[src/rtl/irq_pending_latch.sv]
// rtl/irq_pending_latch.sv - synchronised, sticky, maskable interrupt pending latch
module irq_pending_latch #(
    parameter int WIDTH       = 16,
    parameter int SYNC_STAGES = 2,
    parameter int EDGE_MODE   = 1,
    parameter int IDX_W       = (WIDTH > 2) ? $clog2(WIDTH) : 1
) (
    input  logic             clk,
    input  logic             rst_n,
    input  logic             ena,
    input  logic [WIDTH-1:0] req_in,
    input  logic             mask_we,
    input  logic [WIDTH-1:0] mask_in,
    input  logic             ack_valid,
    input  logic [IDX_W-1:0] ack_idx,
    input  logic             ovf_clr,
    output logic [WIDTH-1:0] pend_out,
    output logic             any_pend,
    output logic [WIDTH-1:0] overflow
);

    logic [WIDTH-1:0] sync_q [SYNC_STAGES];
    logic [WIDTH-1:0] prev_q;
    logic [WIDTH-1:0] pend_q;
    logic [WIDTH-1:0] mask_q;
    logic [WIDTH-1:0] ovf_q;

    logic [WIDTH-1:0] sync_now;
    logic [WIDTH-1:0] set_ev;
    logic [WIDTH-1:0] clr_ev;
    logic [WIDTH-1:0] ovf_set;
    logic [WIDTH-1:0] pend_d;
    logic [WIDTH-1:0] ovf_d;

    assign sync_now = sync_q[SYNC_STAGES-1];

    always_comb begin
        clr_ev = '0;
        for (int i = 0; i < WIDTH; i++) begin
            if (ack_valid && (ack_idx == IDX_W'(i))) begin
                clr_ev[i] = 1'b1;
            end
        end
    end

    // A fresh event beats a simultaneous ack, so nothing is lost on that collision.
    always_comb begin
        set_ev  = (EDGE_MODE != 0) ? (sync_now & ~prev_q) : sync_now;
        ovf_set = (EDGE_MODE != 0) ? (set_ev & pend_q & ~clr_ev) : '0;
        pend_d  = set_ev | (pend_q & ~clr_ev);
        ovf_d   = ovf_set | (ovf_clr ? '0 : ovf_q);
    end

    always_ff @(posedge clk or negedge rst_n) begin
        if (!rst_n) begin
            for (int s = 0; s < SYNC_STAGES; s++) begin
                sync_q[s] <= '0;
            end
            prev_q <= '0;
            pend_q <= '0;
            mask_q <= '1;
            ovf_q  <= '0;
        end else if (ena) begin
            sync_q[0] <= req_in;
            for (int s = 1; s < SYNC_STAGES; s++) begin
                sync_q[s] <= sync_q[s-1];
            end
            prev_q <= sync_now;
            pend_q <= pend_d;
            ovf_q  <= ovf_d;
            if (mask_we) begin
                mask_q <= mask_in;
            end
        end
    end

    assign pend_out = pend_q & mask_q;
    assign any_pend = |(pend_q & mask_q);
    assign overflow = ovf_q;

endmodule

[config.mk]
export PLATFORM = asap7
export DESIGN_NAME = irq_pending_latch
export DESIGN_NICKNAME = d
export VERILOG_FILES = /design/src/rtl/irq_pending_latch.sv
export SDC_FILE = /design/constraint.sdc
export NUM_CORES = 1
export LEC_CHECK = 0
export BUFFER_PORTS_ARGS = -buffer_cell BUFx2_ASAP7_75t_R
export CAP_MARGIN = 20
export CORE_MARGIN = 2
export CORE_UTILIZATION = 60
export CORNER = BC
export CTS_BUF_LIST = BUFx4_ASAP7_75t_R BUFx8_ASAP7_75t_R
export DETAILED_ROUTE_END_ITERATION = 6
export GPL_TIMING_DRIVEN = 0
export PLACE_DENSITY = 0.85
export SYNTH_ARGS = -nofsm -noshare
export SYNTH_HDL_FRONTEND = slang
export SYNTH_SLANG_ARGS = --single-unit
[constraint.sdc]
# times in ps, capacitances in fF
create_clock -name clk -period 485 [get_ports clk]
set_input_delay 97 -clock clk [delete_from_list [all_inputs] [get_ports clk]]
set_output_delay 97 -clock clk [all_outputs]
set_load 0.5 [all_outputs]
==> results.py, run 1 <==
metrics = {
    "run_status": {
        "outcome": "complete, no violations",
    },
    "critical_path": {
        "worstPathRequired_ps": 388,
        "startpoint_type": "flip-flop",
        "endpoint_kind": "output port",
        "path_max_fanout": 2,
        "worstPathArrival_ps": 217,
        "crit_type": "reg -> out",
        "r2r_cells": 3,
    },
    "floorplan": {
        "start_util_pct": 62.2,
        "rows": 37,
        "core_area_um2": 102,
        "io_pins": 75,
        "chipWidth_um": 14.3,
        "die_area_um2": 204,
        "die-height_um": 14.3,
    },
    "timing": {
        "max_slew_margin_pct": 53.7,
        "worst_hold_slack_ps": 45.9,
        "setup_tns_ps": 0,
        "fmax_ghz": 3.18,
        "hold_viol": 0,
        "finalCritPeriodShare_pct": 64.8,
        "rsz0062_at_grt": "false",
        "skew_ps": 3.57,
        "finalSetupViolCount": 0,
        "tightest_slew_ps": 148,
        "period_needed_ps": 314,
        "slew_violations": 0,
    },
    "global_routing": {
        "track_usage_pct": 7.26,
        "grt_pass1_vias": 4020,
        "grt_pass1_wl_um": 1980,
        "grt_max_degree": 39,
        "grt_overflow": 0,
    },
    "cts": {
        "cts_tree": "done",
        "hold_buffers": 0,
        "htree_levels": 3,
        "clockBufferDepth": 2,
        "clkLatencyLatePin_ps": 49,
        "cts-buffers-inserted": 9,
        "cts_resized": 0,
        "root_buffer": "BUFx4",
        "cts.sinks": 96,
        "cts.clk_slew.worst_paths_ps": 21,
        "cts_setup_buffers": 0,
    },
    "logic_synthesis": {
        "yosysWarnings": 1,
        "synthCells": 429,
        "syn_area_um2": 63.5,
        "ys_types": 15,
        "synth_seq_cells": 96,
        "synth.yosys.seq_area_share_pct": 57.4,
        "avgSynthCellArea_um2": 0.148,
    },
    "placed_design": {
        "dp_hpwl_um": 974,
        "io_buffer_count": 73,
        "gp_congestion": 0.581,
    },
    "cells_and_area": {
        "multi_input_area_um2": 22.5,
        "diodes": 0,
        "drive_gt1_share_pct": 25.0,
        "layout_common_cells": "DFFASRHQNx1 (96), TIEHIx1 (96), BUFx2 (94)",
        "regArea_um2": 36.4,
        "nNetsFinal": 652,
        "synthToLayoutAreaGrowth_pct": 21.7,
        "fillers": 532,
    },
    "min_path": {
        "hp-class": "reg -> reg",
        "min_path_cells": 2,
    },
    "detailed_routing": {
        "remaining_drc_errors": 0,
        "routedWlPerCell_um": 1.73,
        "drt_iter0_drc": 127,
        "drt-vias-per-instance": 6.15,
        "vias": 4235,
        "drt_wl_total_um": 1190,
        "drt_first_pass_iters": 4,
        "detail-route-antenna-nets": 0,
    },
    "power_and_ir_drop": {
        "p_leak_nw": 34.2,
        "power.density_nw_per_um2": 8430,
        "vdd_ir_drop_max_mv": 3.12,
    },
    "flow_run": {
        "cap_violations": 0,
    },
}
-- state kept, by name, indices dropped and copies added (netlist names) --
register / count
overflow: 16
sync_q: 16
sync_now: 16
pend_q: 16
mask_q: 16
prev_q: 16
-- cell families after synthesis --
logic type / share of synthesized area [%]
AO/OA/AOI/OAI: 14.7
buffers and inverters: 7.10
flip-flops: 57.4
other: 0.0689
AND/OR/NAND/NOR: 20.8
-- layer usage --
layer	global-route usage (%)	vias to the layer above	wire (µm)
M6	0	0	0
M7	0	-	0
M5	2.11	2	26
M1	-	1627	-
M2	16.8	2282	443
M3	14.2	293	580
M4	2.40	31	141
-- area by class of cell --
| class | instances | area share, % |
|---|---|---|
| Buffer | 21 | 1.98 |
| Clock buffer | 10 | 1.42 |
| Clock inverter | 6 | 0.529 |
| Inverter | 68 | 3.85 |
| Multi-Input combinational cell | 243 | 29.1 |
| Sequential cell | 96 | 47.1 |
| Tap cell | 74 | 2.79 |
| Tie cell | 96 | 5.44 |
| Timing Repair Buffer | 75 | 7.72 |
-- report_power, final --
part	total (mW)	internal, mW	switching [mW]
sequential	0.335	0.305	0.0298
combinational	0.160	0.0808	0.0789
clock	0.157	0.0592	0.0974
total	0.651	0.445	0.206
-- Yosys cell counts --
library cell | instances | area (µm²)
DFFASRHQNx1 | 96 | 36.4
INVx1 | 68 | 2.97
NAND2x1 | 65 | 5.69
AO21x1 | 48 | 4.20
NOR2x1 | 45 | 3.94
OA21x2 | 32 | 3.27
AND3x1 | 23 | 2.01
BUFx2 | 21 | 1.53
AO32x1 | 16 | 1.87
AND2x2 | 5 | 0.437
NOR2x2 | 4 | 0.583
OR4x1 | 2 | 0.204
OR5x1 | 2 | 0.233
OR2x2 | 1 | 0.0875
TIEHIx1 | 1 | 0.0437
-- final timing paths --
kind	from	slack (ps)	endpoint
max	mask_q[3]	171	any_pend
min	sync_now[6]	46	prev_q[6]
max reg2reg	sync_now[4]	370	overflow[4]
min reg2reg	sync_now[6]	46	prev_q[6]
max in group asynchronous	rst_n	329	mask_q[13]
min in group asynchronous	rst_n	69	pend_q[2]
-- stage by stage --
step | total power, mW | setup WS, ps | cell area (µm²) | std cells | util [%]
finish | 0.651 | 171 | 77.2 | 689 | 75.7
global route | 0.673 | 164 | 77.2 | 689 | 75.7
CTS | 0.653 | 169 | 77.2 | 689 | 75.7
detailed placement | 0.503 | 224 | 75.7 | 673 | 74.3
global placement | 0.498 | 213 | 75.1 | 671 | 73.6
floorplan | 0.446 | 244 | 67.6 | 524 | -
-- worst max-delay path, cell delays in order (launching register included) --
cell and delay [ps]:
DFFASRHQNx1 52, NOR2x2 12, OR4x1 28, OR5x1 32, OR5x1 30, BUFx2 14
No activity file was read; power rests on OpenSTA's default activity.
==> run 2: changes to the inputs <==
--- a/config.mk
+++ b/config.mk
@@ -8,12 +8,12 @@
 export BUFFER_PORTS_ARGS = -buffer_cell BUFx2_ASAP7_75t_R
 export CAP_MARGIN = 20
 export CORE_MARGIN = 2
-export CORE_UTILIZATION = 60
+export CORE_UTILIZATION = 59
 export CORNER = BC
 export CTS_BUF_LIST = BUFx4_ASAP7_75t_R BUFx8_ASAP7_75t_R
 export DETAILED_ROUTE_END_ITERATION = 6
 export GPL_TIMING_DRIVEN = 0
-export PLACE_DENSITY = 0.85
+export PLACE_DENSITY = 0.83
 export SYNTH_ARGS = -nofsm -noshare
 export SYNTH_HDL_FRONTEND = slang
 export SYNTH_SLANG_ARGS = --single-unit
==> constraint.sdc (replaced) <==
# times in ps, capacitances in fF
create_clock -name clk -period 325 [get_ports clk]
set_input_delay 65 -clock clk [delete_from_list [all_inputs] [get_ports clk]]
set_output_delay 65 -clock clk [all_outputs]
set_load 0.5 [all_outputs]
==> results.py, run 2 (synthesis results as in run 1) <==
metrics = {
    "run_status": {
        "outcome": "complete, no violations",
    },
    "critical_path": {
        "cp_top_family": "simple AND/OR/NAND/NOR gates",
        "worstPathArrival_ps": 219,
        "crit_path_cell_trace": "NOR2x2 > OR4x1 > OR5x1 > OR5x1 > BUFx2",
        "r2r_slack_ps": 210,
        "cpPeakStageDelay_ps": 52,
        "crit_slowest_cell": "DFFASRHQNx1",
        "endpoint_kind": "output port",
        "worstPathRequired_ps": 260,
        "startpoint_type": "flip-flop",
        "reg2reg_from": "sync_now[14]",
        "r2r_cells": 3,
        "crit_type": "reg -> out",
        "path_max_fanout": 2,
        "crit_path_frequent_cell": "OR5x1",
        "path_buf_inv": 1,
        "timing.rr.end": "overflow[14]",
    },
    "cts": {
        "cts.clk_slew.worst_paths_ps": 19,
        "clkLatencyLatePin_ps": 48,
        "hold_buffers": 0,
        "cts_setup_buffers": 0,
        "clockBufferDepth": 2,
        "cts_tree": "done",
        "cts.sinks": 96,
        "root_buffer": "BUFx4",
        "cts_resized": 0,
        "htree_levels": 3,
        "cts-buffers-inserted": 9,
    },
    "detailed_routing": {
        "drt_first_pass_iters": 4,
        "drt_iter0_drc": 127,
        "drt_wl_total_um": 1220,
        "drt-vias-per-instance": 6.29,
        "routedWlPerCell_um": 1.78,
        "remaining_drc_errors": 0,
        "detail-route-antenna-nets": 0,
        "vias": 4317,
    },
    "flow_run": {
        "cap_violations": 0,
    },
    "floorplan": {
        "die-height_um": 14.4,
        "die_area_um2": 206,
        "rows": 37,
        "chipWidth_um": 14.4,
        "io_pins": 75,
        "core_area_um2": 103,
        "start_util_pct": 61.6,
    },
    "cells_and_area": {
        "nNetsFinal": 652,
        "diodes": 0,
        "fin_area_um2": 77.2,
        "drive_gt1_share_pct": 24.7,
        "layout_common_cells": "DFFASRHQNx1 (96), TIEHIx1 (96), BUFx2 (94)",
        "final_cell_count_no_fill": 686,
        "synthToLayoutAreaGrowth_pct": 21.6,
    },
    "timing": {
        "period_needed_ps": 284,
        "setup_tns_ps": 0,
        "setup_ws_ps": 40.7,
        "finalSetupViolCount": 0,
        "max_slew_margin_pct": 65.8,
        "hold_viol": 0,
        "slew_violations": 0,
        "rsz0062_at_grt": "false",
        "skew_ps": 2.66,
        "finalCritPeriodShare_pct": 87.5,
        "fmax_ghz": 3.52,
        "tightest_slew_ps": 109,
        "worst_hold_slack_ps": 26.6,
    },
    "placed_design": {
        "dp_hpwl_um": 979,
        "gp_congestion": 0.587,
        "place_worst_setup_slack_ps": 94.3,
        "dpl.cell_count": 673,
        "placed_cell_area_um2": 75.7,
        "io_buffer_count": 73,
    },
    "global_routing": {
        "use_m4_pct": 2.21,
        "track_usage_pct": 7.20,
        "m2_usage_pct": 16.7,
        "use_m3_pct": 13.9,
        "grt_pass1_wl_um": 1960,
        "grt_overflow": 0,
        "grt.busiest_layer": "M2",
        "grt_pass1_vias": 3936,
        "grt_max_degree": 43,
    },
    "min_path": {
        "min_path_cells": 2,
        "hp-class": "in -> reg",
        "hold_end": "sync_q[22]",
        "min_from": "req_in[6]",
    },
    "power_and_ir_drop": {
        "vdd_ir_drop_max_mv": 4.92,
        "p_leak_nw": 34.2,
        "power.density_nw_per_um2": 12600,
    },
}
## run 2: cell types whose count changed in the layout (fill, tap and decap cells not counted), sizes merged
cell,delta
INV,-5
BUF,+2
## run 2: worst max-delay path by stage
stage | start | to | slack (ps) | depth (start not counted)
2_1_floorplan | mask_q[3] | any_pend | 116 | 4
3_3_place_gp | rst_n | mask_q[10] | 88 | 1
3_5_place_dp | mask_q[2] | any_pend | 94 | 5
4_1_cts | mask_q[3] | any_pend | 41 | 5
5_1_grt | mask_q[3] | any_pend | 35 | 5
6_report | mask_q[3] | any_pend | 41 | 5
## run 2: final cells by class
cell class,count,area [µm²]
plain buffers,21,1.53
clock buffers,12,1.37
clock inverters,1,0.0583
fillers,551,25.9
inverters,68,2.97
multi-input cells,243,22.5
flip-flops and latches,96,36.4
well taps,74,2.16
tie cells,96,4.20
repair buffers,75,5.96
## run 2: per-stage QoR
stage	utilization (%)	total power, mW
after global placement	72.9	0.743
final	74.9	0.974
after global routing	74.9	1.00
after detailed placement	73.5	0.750
after CTS	74.9	0.977
after floorplan	-	0.666
## run 2: layer usage
metal	wire (µm)	part of all wire, %
M4	133	11
M6	0	0
M3	586	48
M7	0	0
M2	459	38
M5	43	3.5
## run 2: where the power goes
part / internal, mW / switching (mW) / total [mW]
clock network: 0.102 / 0.133 / 0.236
logic: 0.120 / 0.118 / 0.238
registers: 0.456 / 0.0446 / 0.500
## run 2: worst register-to-register path, stage delays in order (launching register included)
cell	delay, ps
DFFASRHQNx1	46
INVx1	13
AND3x1	23
AO32x1	19
==> run 3: changes to the inputs <==
--- a/config.mk
+++ b/config.mk
@@ -13,6 +13,7 @@
 export CTS_BUF_LIST = BUFx4_ASAP7_75t_R BUFx8_ASAP7_75t_R
 export DETAILED_ROUTE_END_ITERATION = 6
 export GPL_TIMING_DRIVEN = 0
+export MAX_ROUTING_LAYER = M5
 export PLACE_DENSITY = 0.83
 export SYNTH_ARGS = -nofsm -noshare
 export SYNTH_HDL_FRONTEND = slang
==> results.py, run 3 (synthesis results as in run 1) <==
metrics = {
    "run_status": {
        "outcome": "complete, no violations",
    },
    "cells_and_area": {
        "fillers": 551,
        "layout_common_cells": "DFFASRHQNx1 (96), TIEHIx1 (96), BUFx2 (94)",
        "regArea_um2": 36.4,
        "synthToLayoutAreaGrowth_pct": 21.6,
        "drive_gt1_share_pct": 24.7,
        "nNetsFinal": 652,
        "diodes": 0,
        "multi_input_area_um2": 22.5,
    },
    "critical_path": {
        "path_buf_inv": 1,
        "cp_top_family": "simple AND/OR/NAND/NOR gates",
        "cpPeakStageDelay_ps": 52,
        "r2r_cells": 3,
        "r2r_slack_ps": 210,
        "crit_path_cell_trace": "NOR2x2 > OR4x1 > OR5x1 > OR5x1 > BUFx2",
        "path_max_fanout": 2,
        "worstPathArrival_ps": 219,
        "worstPathRequired_ps": 260,
        "crit_slowest_cell": "DFFASRHQNx1",
        "crit_path_frequent_cell": "OR5x1",
        "startpoint_type": "flip-flop",
        "endpoint_kind": "output port",
        "reg2reg_from": "sync_now[14]",
        "crit_type": "reg -> out",
        "timing.rr.end": "overflow[14]",
    },
    "detailed_routing": {
        "drt-vias-per-instance": 6.26,
        "drt_iter0_drc": 132,
        "detail-route-antenna-nets": 0,
        "routedWlPerCell_um": 1.78,
        "drt_first_pass_iters": 4,
        "vias": 4293,
        "remaining_drc_errors": 0,
        "drt_wl_total_um": 1220,
    },
    "global_routing": {
        "grt_pass1_wl_um": 1950,
        "grt_overflow": 0,
        "grt_pass1_vias": 3944,
        "track_usage_pct": 9.40,
        "grt_max_degree": 43,
    },
    "min_path": {
        "min_path_cells": 2,
        "min_from": "req_in[6]",
        "hold_end": "sync_q[22]",
        "hp-class": "in -> reg",
    },
    "timing": {
        "fmax_ghz": 3.52,
        "setup_tns_ps": 0,
        "tightest_slew_ps": 109,
        "skew_ps": 2.83,
        "rsz0062_at_grt": "false",
        "slew_violations": 0,
        "max_slew_margin_pct": 66.0,
        "finalCritPeriodShare_pct": 87.3,
        "hold_viol": 0,
        "worst_hold_slack_ps": 26.5,
        "period_needed_ps": 284,
        "finalSetupViolCount": 0,
    },
    "cts": {
        "cts-buffers-inserted": 9,
        "root_buffer": "BUFx4",
        "clkLatencyLatePin_ps": 48,
        "clockBufferDepth": 2,
        "cts_tree": "done",
        "htree_levels": 3,
        "cts.sinks": 96,
        "cts_resized": 0,
        "cts_setup_buffers": 0,
        "hold_buffers": 0,
        "cts.clk_slew.worst_paths_ps": 19,
    },
    "floorplan": {
        "rows": 37,
        "core_area_um2": 103,
        "start_util_pct": 61.6,
        "io_pins": 75,
        "die-height_um": 14.4,
        "die_area_um2": 206,
        "chipWidth_um": 14.4,
    },
    "power_and_ir_drop": {
        "combPwrFrac_pct": 24.5,
        "intPower_uw": 678,
        "seq_power_share_pct": 51.4,
        "vdd_ir_drop_max_mv": 4.90,
        "power_uw": 974,
        "swShare_pct": 30.4,
        "power.density_nw_per_um2": 12600,
        "p_sw_uw": 296,
        "pwr-share-clk_pct": 24.2,
        "p_leak_nw": 34.2,
    },
    "placed_design": {
        "gp_congestion": 0.648,
        "dp_hpwl_um": 979,
        "io_buffer_count": 73,
    },
    "flow_run": {
        "cap_violations": 0,
    },
}
-- run 3: cell counts in the layout (fill, tap and decap cells not counted) --
No cell type changed its count.
-- run 3: worst max-delay path by stage --
stage          slack [ps]         end  cells past startpoint       from
3_5_place_dp           94    any_pend                      5  mask_q[2]
6_report               41    any_pend                      5  mask_q[3]
3_3_place_gp           88  mask_q[10]                      1      rst_n
2_1_floorplan         116    any_pend                      4  mask_q[3]
4_1_cts                41    any_pend                      5  mask_q[3]
5_1_grt                35    any_pend                      5  mask_q[3]
-- run 3: final cells by class --
cell class	count	share of cell area (%)
clock buffer	12	1.78
tie	96	5.44
timing repair buffer	75	7.73
multi-input combinational	243	29.2
tap	74	2.80
sequential	96	47.2
buffer	21	1.98
inverter	68	3.85
clock inverter	1	0.0756
-- run 3: worst reg2reg max path, stage by stage, from the launching register on --
cell and delay [ps]:
DFFASRHQNx1 46, INVx1 13, AND3x1 23, AO32x1 19
-- run 3: power by group through the flow --
stage               logic [mW]  registers [mW]  clock network (mW)
floorplan                0.160           0.506                   0
global placement         0.232           0.512                   0
detailed placement       0.239           0.511                   0
CTS                      0.240           0.501               0.237
global route             0.252           0.504               0.249
finish                   0.238           0.500               0.235
-- run 3: metrics by stage --
step / worst slack (ps) / util (%) / instance area [µm²] / std cells
floorplan: 116 / - / 67.6 / 524
global placement: 87.6 / 72.9 / 75.1 / 671
detailed placement: 94.3 / 73.5 / 75.7 / 673
CTS: 40.7 / 74.9 / 77.2 / 686
global route: 34.7 / 74.9 / 77.2 / 686
finish: 41.2 / 74.9 / 77.2 / 686
-- run 3: routing by layer --
layer	wire length, µm	GRT usage, %	up-vias
M4	136	2.32	43
M6	0	-	0
M7	0	-	-
M1	-	-	1624
M3	578	13.7	337
M2	459	16.6	2289
M5	47	2.85	0
